--- config.mk ---
export PLATFORM = ihp-sg13g2
export DESIGN_NAME = sips4_mem_unit
export DESIGN_NICKNAME = d
export VERILOG_FILES = /design/src/rtl/sips4_mem_unit.sv
export SDC_FILE = /design/constraint.sdc
export NUM_CORES = 1
export LEC_CHECK = 0
export BUFFER_PORTS_ARGS = -buffer_cell sg13g2_buf_2
export CAP_MARGIN = 5
export CORE_MARGIN = 20
export CORE_UTILIZATION = 45
export CTS_BUF_LIST = sg13g2_buf_8
export DETAILED_ROUTE_END_ITERATION = 8
export PLACE_DENSITY = 0.66
export SLEW_MARGIN = 5
export SYNTH_ARGS = -nofsm -noshare
export SYNTH_HDL_FRONTEND = slang
export SYNTH_SLANG_ARGS = --single-unit
--- constraint.sdc ---
create_clock -name clk -period 0.82 [get_ports clk]
set_input_delay 0 -clock clk [delete_from_list [all_inputs] [get_ports clk]]
set_output_delay 0 -clock clk [all_outputs]
set_load 0.05 [all_outputs]
--- src/rtl/sips4_mem_unit.sv ---
// SIPS4 memory subsystem: 16x4 simple dual-port data RAM (rising edge)
// and a 16x16 instruction ROM fetched on the falling edge.
module sips4_mem_unit #(
    parameter int unsigned RAM_AW = 4,
    parameter int unsigned RAM_DW = 4,
    parameter int unsigned ROM_AW = 4,
    parameter int unsigned ROM_DW = 16,
    parameter logic [(2**ROM_AW)*ROM_DW-1:0] ROM_INIT = '0
) (
    input  logic              clk,
    input  logic              rst_n,
    input  logic [RAM_DW-1:0] ram_data,
    input  logic [RAM_AW-1:0] ram_wraddress,
    input  logic              ram_wren,
    input  logic [RAM_AW-1:0] ram_rdaddress,
    output logic [RAM_DW-1:0] ram_q,
    input  logic [ROM_AW-1:0] rom_address,
    output logic [ROM_DW-1:0] rom_q
);

    localparam int unsigned RAM_DEPTH = 2**RAM_AW;

    logic [RAM_DW-1:0] mem_q [RAM_DEPTH];
    logic [RAM_DW-1:0] mem_d [RAM_DEPTH];
    logic [RAM_DW-1:0] ram_q_q;
    logic [ROM_DW-1:0] rom_q_q;
    logic [ROM_DW-1:0] rom_word_d;

    // Next RAM image: single-word update when write-enabled.
    always_comb begin
        mem_d = mem_q;
        if (ram_wren) begin
            mem_d[ram_wraddress] = ram_data;
        end
    end

    // Read uses the pre-edge array, so read-during-write returns old data.
    always_ff @(posedge clk or negedge rst_n) begin
        if (!rst_n) begin
            mem_q   <= '{default: '0};
            ram_q_q <= '0;
        end else begin
            mem_q   <= mem_d;
            ram_q_q <= mem_q[ram_rdaddress];
        end
    end

    always_comb begin
        rom_word_d = ROM_INIT[32'(rom_address) * ROM_DW +: ROM_DW];
    end

    // Falling-edge fetch gives the core a stable word by its next rising edge.
    always_ff @(negedge clk or negedge rst_n) begin
        if (!rst_n) begin
            rom_q_q <= '0;
        end else begin
            rom_q_q <= rom_word_d;
        end
    end

    assign ram_q = ram_q_q;
    assign rom_q = rom_q_q;

endmodule

---- Word-level counts from Yosys, hierarchy flattened ----
Cells that the tools add are included.
word-level totals
  register bits ........................... 84
  latch bits .............................. 0
  memory bits (writable) .................. 0
  ROM bits ................................ 0
  input bits .............................. 19
  memories ................................ 0
operators by class
  add/subtract/negate cells ............... 0
  multiply operators ...................... 0
  div/mod/pow operators ................... 0
  magnitude comparators ................... 3
  equal/unequal tests ..................... 0
  shift operators ......................... 1
  multiplexer cells ....................... 6
  bitwise gates (word level) .............. 2
  reductions and logical operators ........ 1
operators by type and width
  operator                     count
  $shiftx A256 B9 Y16 const A  1
  $bwmux W64                   1
  $bmux W4 S4                  1
  $demux W4 S4                 1
  $mux W4                      3
  $ge A5 B5 Y1 const B         2
  $not A4 Y5                   2
  $lt A5 B1 Y1 const B         1
  $logic_and A1 B1 Y1          1

---- Longest topological paths before layout ----
Gate-level depths: netlist of the first run.
  depth in word-level cells ............... 6
  mapped depth ............................ 5
  mapped depth without buffers ............ 3

==> results of run 1 <==
-- final timing paths --
path,startpoint,to
worst min-delay path,ram_data[2],mem_q[42]
worst min register to register,mem_q[52],mem_q[52]
worst max register to register,mem_q[42],ram_q[2]
min in group asynchronous,rst_n,mem_q[3]
max in group asynchronous,rst_n,mem_q[48]
worst max-delay path,mem_q[42],ram_q[2]
-- cell usage in the layout, fill, tap and decap left out, types with 9 or more instances in the layout --
master / instances
buf_1: 20
buf_2: 30
buf_8: 25
dfrbpq_1: 68
inv_1: 12
mux2_1: 52
mux2_2: 12
mux4_1: 16
nand3_1: 9
nor2_1: 10
tielo: 16
-- final cells by class --
class,count,share of cell area
timing repair buffer,66,0.114
multi-input combinational,122,0.321
clock inverter,12,0.00944
tie,16,0.0168
clock buffer,17,0.0580
sequential,68,0.482
-- cell families after synthesis --
group                  Yosys count  share of synthesized area
buffers and inverters           24                     0.0359
other                            1                    0.00126
flip-flops                      68                      0.578
multiplexers                    80                      0.311
AND/OR/NAND/NOR                 38                     0.0661
AO/OA/AOI/OAI                    4                    0.00753
-- flip-flops by register name (all words and copies together), names as in the netlist --
register	cells
mem_q	64
ram_q	4
-- per-layer routing --
metal | share of wire | vias to the layer above | GRT usage
Metal1 | - | 995 | -
Metal2 | 0.53 | 859 | 0.138
Metal3 | 0.47 | 8 | 0.0927
Metal4 | 0.0019 | 0 | 0
Metal5 | 0 | - | 0
-- where the power goes --
group / total (W) / internal, W / switching (W)
Clock: 0.00250 / 0.00155 / 0.000947
Combinational: 0.00117 / 0.000684 / 0.000482
Sequential: 0.00571 / 0.00547 / 0.000241
-- stage by stage --
| stage | instances | power (W) | setup WS, ns | hold slack, ns |
|---|---|---|---|---|
| 5_1_grt | 301 | 0.00967 | 0.0320 | 0.00501 |
| 3_5_place_dp | 271 | 0.00692 | 0.0304 | 0.224 |
| 3_3_place_gp | 270 | 0.00689 | 0.0185 | 0.220 |
| 4_1_cts | 301 | 0.00941 | 0.0563 | 0.00250 |
| 6_report | 301 | 0.00937 | 0.0675 | 0.00664 |
| 2_1_floorplan | 230 | 0.00653 | 0.125 | 0.0970 |
-- what timing repair did --
| item | in CTS | in global routing |
|---|---|---|
| gates resized for setup | 0 | 0 |
| hold buffers | 1 | 0 |
| endpoints found under the hold margin | 1 | 0 |
-- critical path: cells and delay by family, from the launching register on --
family           cells  cell delay [ns]
AO/OA/AOI/OAI        1             0.13
AND/OR/NAND/NOR      1             0.11
multiplexers         1             0.21
flip-flops           1             0.18
==> flow_summary.ini, run 1 <==
[detailed_routing]
wl_per_cell_um = 30.7
drtIter0Drc = 68
totalWireLength_um = 9250
wl_metal4_um = 18
wl_metal3_um = 4360
wl_metal2_um = 4870
drt_first_pass_iters = 4
viasPerCell = 6.19
ant_nets = 0
via_count = 1862
route.detailed.drc = 0

[pwr]
total_leakage_power_nw = 396
peakVddDrop_mv = 8.10
powerDensity_nw_per_um2 = 1350

[timing]
timing.slew.headroom = 0.896
final.setup.tns_ns = 0
period_minus_slack_ns = 0.753
fin_crit_sh = 0.918
drv_fanout = 1
rsz0062_at_grt = false
drv_slew = 0
finalSetupViolations = 0
skew_ns = 0.00293
max_freq_ghz = 1.33
final_hold_viol_count = 0
worst_pin_slew_ns = 0.261

[logic_synthesis]
synth_area_leader_cell = dfrbpq_1
synth_seq_cells = 68
ys_seq_area_frac = 0.578
yosysTopAreaCellShare = 0.578
syn_area_um2 = 5760
syn_area_per_cell_um2 = 26.8
ys_warn_count = 1
ys_types = 18
ys.flop_type = dfrbpq_1
synth_area_leaders = dfrbpq_1 58%, mux2_1 16%, mux4_1 11%
synthCells = 215
yosys-top-cells-count = 68 x dfrbpq_1, 52 x mux2_1, 20 x buf_1
post-synth-top-count-cell = dfrbpq_1

[placed_design]
port_buffers = 18
hpwlAfterDp_um = 7150
dpl_cell_area_um2 = 6430
place.gp.congestion = 0.513

[flow_run]
cap_violations = 0

[setup_path]
ff2ff_path_depth = 3
end_kind = flop
reg2reg_slack_ns = 0.07
crit_chain = mux4_1 -> a22oi_1 -> nand3_1
cp_data_arrival_time_ns = 0.85
cp.required_ns = 0.92
cp_max_fo = 2
cpMaxStageDelayCell = mux4_1
start_kind = flop
slowest_delay_ns = 0.21
crit_type = reg2reg

[global_route]
grt_use_total = 0.0564
grt_overflow = 0
antenna_found_initial = 0
grt_pass1_wl_um = 14300
first_global_vias = 2123
grt_max_degree = 17

[die]
die_h_um = 153
io_pins = 39
die_x_um = 153
initial_utilization = 0.466
taps = 0
core_um2 = 12400
num_rows = 29
die_area_um2 = 23500

[clock_network]
insertion_delay_ns = 0.23
clock-sinks = 68
cts_setup_buffers = 0
cts_root_buffer = buf_8
cts-buffers-inserted = 17
cts_htree_levels = 4
clk_pin_slew_worst_paths_ns = 0.03
cts_tree = built
cts.path.max_buffers = 2

[cells_and_area]
diodes = 0
multiInputGateArea_um2 = 2220
seq_area_um2 = 3330
fill_cells = 616
areaGrowthSynthToFinish_pct = 20.0
nets = 310
fin_util = 0.559
layout-drive-gt1-share = 0.269
fin_area_um2 = 6920

[outcome]
run_status = complete, but fails checks
failed_checks = fanout limit

[min_path]
worstHoldPathType = in2reg
whs_path_depth = 2
Power figures use the tool's default switching activity.
==> run 2: changes to the inputs <==
Settings changed: ABC_AREA from default to 1, PLACE_DENSITY 0.66 to 0.65.
Clock period 0.82 ns to 0.9 ns, I/O delays scaled along.
==> flow_summary.ini, run 2 <==
[cells_and_area]
final_cell_mix = 100 x nand2_1, 68 x dfrbpq_1, 56 x o21ai_1, 40 x nand3_1, 39 x inv_1
fin_util = 0.540
layout-drive-gt1-share = 0.152
nets = 496
final_common_cell = nand2_1
largest_reg_flops = 64
top_register = mem_q
areaGrowthSynthToFinish_pct = 15.4
diodes = 0
fin_cells = 487

[clock_network]
cts_tree = built
cts.path.max_buffers = 2
cts.repair.resized = 0
cts-buffers-inserted = 17
insertion_delay_ns = 0.22
clk_pin_slew_worst_paths_ns = 0.03
cts_htree_levels = 4
cts_root_buffer = buf_8
clock-sinks = 68

[min_path]
whs_path_depth = 3
min_from = ram_data[1]
worstHoldPathType = in2reg
hold_end = mem_q[21]

[logic_synthesis]
synth_comb_area_leader = simple AND/OR/NAND/NOR gates
synth-simple-area-share = 0.281
synth_compound_area_frac = 0.107
post-synth-top-count-cell = nand2_1
synth_area_leaders = dfrbpq_1 54%, nand2_1 12%, o21ai_1 8.2%
ys_types = 22
ys.flop_type = dfrbpq_1
syn_area_um2 = 6190
synth_area_leader_cell = dfrbpq_1
yosys-top-cells-count = 100 x nand2_1, 68 x dfrbpq_1, 56 x o21ai_1
synthCells = 410
ys_warn_count = 1
synth_mux_area_frac = 0
syn_area_per_cell_um2 = 15.1
synth-xor-area-share = 0
ys_seq_area_frac = 0.539
synth_seq_cells = 68
yosysTopAreaCellShare = 0.539

[timing]
final.setup.tns_ns = 0
period_minus_slack_ns = 0.758
finalWorstSetupSlack_ns = 0.142
final_hold_viol_count = 0
max_freq_ghz = 1.32
rsz0062_at_grt = false
worst_pin_slew_ns = 0.230
skew_ns = 0.00399
fin_hold_ws_ns = 0.0277
drv_fanout = 1
finalSetupViolations = 0
fin_crit_sh = 0.843
drv_slew = 0
timing.slew.headroom = 0.908

[die]
die_area_um2 = 24700
die_x_um = 157
initial_utilization = 0.468
core_um2 = 13200
num_rows = 30
taps = 0
io_pins = 39
die_h_um = 157

[placed_design]
dp.cells = 454
place.gp.congestion = 0.501
hpwlAfterDp_um = 8770
pre_cts_ws_ns = 0.103
port_buffers = 18

[global_route]
antenna_found_initial = 0
grt_pass1_wl_um = 18500
grt_overflow = 0
grt_use_total = 0.0676
first_global_vias = 2917
grt_max_degree = 17

[setup_path]
crit_type = in2reg
r2r_start = mem_q[39]
cpMaxStageDelayCell = dlygate4sd3_1
cp_data_arrival_time_ns = 0.86
slowest_delay_ns = 0.36
ff2ff_path_depth = 6
reg2reg_slack_ns = 0.23
start_kind = input port
cp.required_ns = 1.00
cp_max_fo = 8
end_kind = flop
timing.rr.end = ram_q[3]
crit_chain = dlygate4sd3_1 -> buf_2 -> inv_1 -> buf_8 -> o21ai_1

[detailed_routing]
viasPerCell = 5.85
drt_first_pass_iters = 4
route.detailed.drc = 0
totalWireLength_um = 11600
wl_per_cell_um = 23.7
ant_nets = 0
drtIter0Drc = 189
via_count = 2849

[outcome]
failed_checks = fanout limit
run_status = complete, but fails checks

[pwr]
total_leakage_power_nw = 419
peakVddDrop_mv = 18.6
powerDensity_nw_per_um2 = 1170

[flow_run]
cap_violations = 0
run 2: cell types whose count changed in the layout (fill, tap and decap cells not counted), moves of 6 or more:
cell      delta
nand3_1     +31
mux2_2      -12
nand2_1     +95
mux2_1      -52
buf_1        +6
mux4_1      -16
nand2b_1    +21
inv_1       +27
o21ai_1     +56
nor2_1       +9
nand2_2     +12
a21oi_1     +17
run 2: area by class of cell:
cell class	count	area (µm²)
Clock buffer	17	401
Clock inverter	12	65.3
Fill cell	758	6090
Inverter	29	169
Multi-Input combinational cell	281	2400
Sequential cell	68	3330
Tie cell	16	116
Timing Repair Buffer	64	655
run 2: critical path: cells and delay by family:
kind | cells | cell delay (ns)
AO/OA/AOI/OAI | 1 | 0.08
buffers and inverters | 4 | 0.78
run 2: metal layers:
| layer | vias to the layer above | track usage | wire (µm) | share of wire |
|---|---|---|---|---|
| Metal2 | 1302 | 0.164 | 5830 | 0.50 |
| Metal3 | 52 | 0.111 | 5460 | 0.47 |
| Metal1 | 1495 | - | - | - |
| Metal5 | - | 0 | 0 | 0 |
| Metal4 | 0 | 0.00132 | 275 | 0.024 |
run 2: cell families after synthesis:
logic type	Yosys count
and+or+nand+nor	208
buffers and inverters	60
DFF	68
AOI/OAI and AO/OA	73
other	1
run 2: how the worst max path moves through the flow:
stage,start,to,slack (ns),cells past startpoint
finish,ram_data[3],mem_q[19],0.14,5
global placement,ram_rdaddress[2],ram_q[3],0.12,7
CTS,ram_data[3],mem_q[19],0.14,5
global route,ram_data[3],mem_q[19],0.11,5
floorplan,ram_wraddress[1],mem_q[56],0.31,4
detailed placement,ram_rdaddress[2],ram_q[2],0.10,8
run 2: report_power, final:
part	internal, W	switching [W]
clock	0.00141	0.000867
combinational	0.000419	0.000585
sequential	0.00487	0.000198
total	0.00670	0.00165
run 2: metrics by stage:
| step | total power, W | area (µm²) |
|---|---|---|
| 6_report | 0.00836 | 7140 |
| 5_1_grt | 0.00868 | 7140 |
| 4_1_cts | 0.00840 | 7140 |
| 3_5_place_dp | 0.00609 | 6610 |
| 3_3_place_gp | 0.00606 | 6610 |
| 2_1_floorplan | 0.00576 | 6290 |
run 2: repair_timing:
action | 4_1_cts | 5_1_grt
hold endpoints to repair | 9 | 0
setup buffers | 0 | 0
hold buffers | 4 | 0
==> run 3: changes to the inputs <==
Clock period 0.9 ns to 0.8 ns, I/O delays scaled along.
==> flow_summary.ini, run 3 (synthesis gave the netlist of run 2 again) <==
[pwr]
pwr-share-seq = 0.606
clock_power_share = 0.272
swShare = 0.197
p_sw_w = 0.00185
combPwrFrac = 0.122
peakVddDrop_mv = 19.1
powerDensity_nw_per_um2 = 1300
finalPower_w = 0.00940
p_int_w = 0.00755
total_leakage_power_nw = 415

[cells_and_area]
nets = 502
largest_reg_flops = 64
layout-drive-gt1-share = 0.172
fin_area_um2 = 7230
final_cell_mix = 100 x nand2_1, 68 x dfrbpq_1, 56 x o21ai_1, 40 x nand3_1, 39 x inv_1
areaGrowthSynthToFinish_pct = 17.0
diodes = 0
fin_cells = 493
final_common_cell = nand2_1
top_register = mem_q

[detailed_routing]
drtIter0Drc = 129
route.detailed.drc = 0
via_count = 2776
drt_first_pass_iters = 4
totalWireLength_um = 11400
ant_nets = 0
viasPerCell = 5.63
wl_per_cell_um = 23.2

[global_route]
grt_overflow = 0
first_global_vias = 2870
antenna_found_initial = 0
grt_pass1_wl_um = 18300
grt_max_degree = 17
grt_use_total = 0.0674

[placed_design]
dp.cells = 460
hpwlAfterDp_um = 8710
dpl_cell_area_um2 = 6700
place.gp.congestion = 0.514
port_buffers = 18

[timing]
worst_pin_slew_ns = 0.229
finalSetupViolations = 0
rsz0062_at_grt = false
drv_fanout = 1
period_minus_slack_ns = 0.711
fin_hold_ws_ns = 0.0159
final_hold_viol_count = 0
drv_slew = 0
fin_crit_sh = 0.889
skew_ns = 0.00836
timing.slew.headroom = 0.909
max_freq_ghz = 1.41
final.setup.tns_ns = 0

[setup_path]
cp_max_fo = 8
cp_top_family = buffers and inverters
path_buf_inv = 4
crit_type = in2reg
cpMaxStageDelayCell = dlygate4sd3_1
cp_data_arrival_time_ns = 0.81
slowest_delay_ns = 0.36
start_kind = input port
crit_chain = dlygate4sd3_1 -> buf_2 -> inv_1 -> buf_1 -> o21ai_1
cp.required_ns = 0.90
end_kind = flop

[clock_network]
clk_pin_slew_worst_paths_ns = 0.03
hold_buffers = 4
cts_setup_buffers = 0
cts.path.max_buffers = 2
clock-sinks = 68
cts_tree = built
insertion_delay_ns = 0.23
cts_htree_levels = 4
cts_root_buffer = buf_8
cts-buffers-inserted = 17
cts.repair.resized = 0

[min_path]
worstHoldPathType = in2reg

[die]
die_x_um = 157
core_um2 = 13200
num_rows = 30
initial_utilization = 0.468
die_area_um2 = 24700
die_h_um = 157
io_pins = 39
taps = 0

[outcome]
failed_checks = fanout limit
run_status = complete, but fails checks

[flow_run]
cap_violations = 0
run 3: worst min-delay path, delay by kind of cell:
kind	cells	cell delay (ns)
buffers and inverters	2	0.13
AO/OA/AOI/OAI	1	0.07
run 3: path summary, 6_finish.rpt:
path                                  start        end  slack [ns]  depth (start not counted)
worst max-delay path            ram_data[3]  mem_q[23]        0.09                          5
worst min-delay path            ram_data[1]  mem_q[21]        0.02                          3
worst max register to register    mem_q[38]   ram_q[2]        0.12                          6
worst min register to register    mem_q[49]  mem_q[49]        0.29                          2
max in group asynchronous             rst_n  mem_q[33]        0.47                          3
min in group asynchronous             rst_n   mem_q[8]        0.04                          1
run 3: per-stage QoR:
stage / worst slack [ns] / util
floorplan: 0.211 / -
global placement: 0.00644 / 0.507
detailed placement: -0.0135 / 0.507
CTS: 0.0626 / 0.547
global route: 0.0174 / 0.547
finish: 0.0885 / 0.547
run 3: area by class of cell:
type                       count  area, µm²
clock buffer                  17        401
inverter                      29        169
clock inverter                12       65.3
sequential                    68       3330
multi-input combinational    281       2400
tie                           16        116
fill                         754       5990
timing repair buffer          70        751
run 3: layer usage:
| layer | routed length [µm] | share of wire | global-route usage |
|---|---|---|---|
| Metal4 | 221 | 0.019 | 0 |
| Metal2 | 5830 | 0.51 | 0.162 |
| Metal3 | 5370 | 0.47 | 0.113 |
| Metal5 | 0 | 0 | 0 |
run 3: power groups by stage:
stage               sequential [W]  clock [W]  combinational [W]
floorplan                  0.00571          0           0.000774
global placement           0.00573          0            0.00109
CTS                        0.00570    0.00259            0.00114
global route               0.00575    0.00275            0.00128
finish                     0.00570    0.00256            0.00114
detailed placement         0.00574          0            0.00112
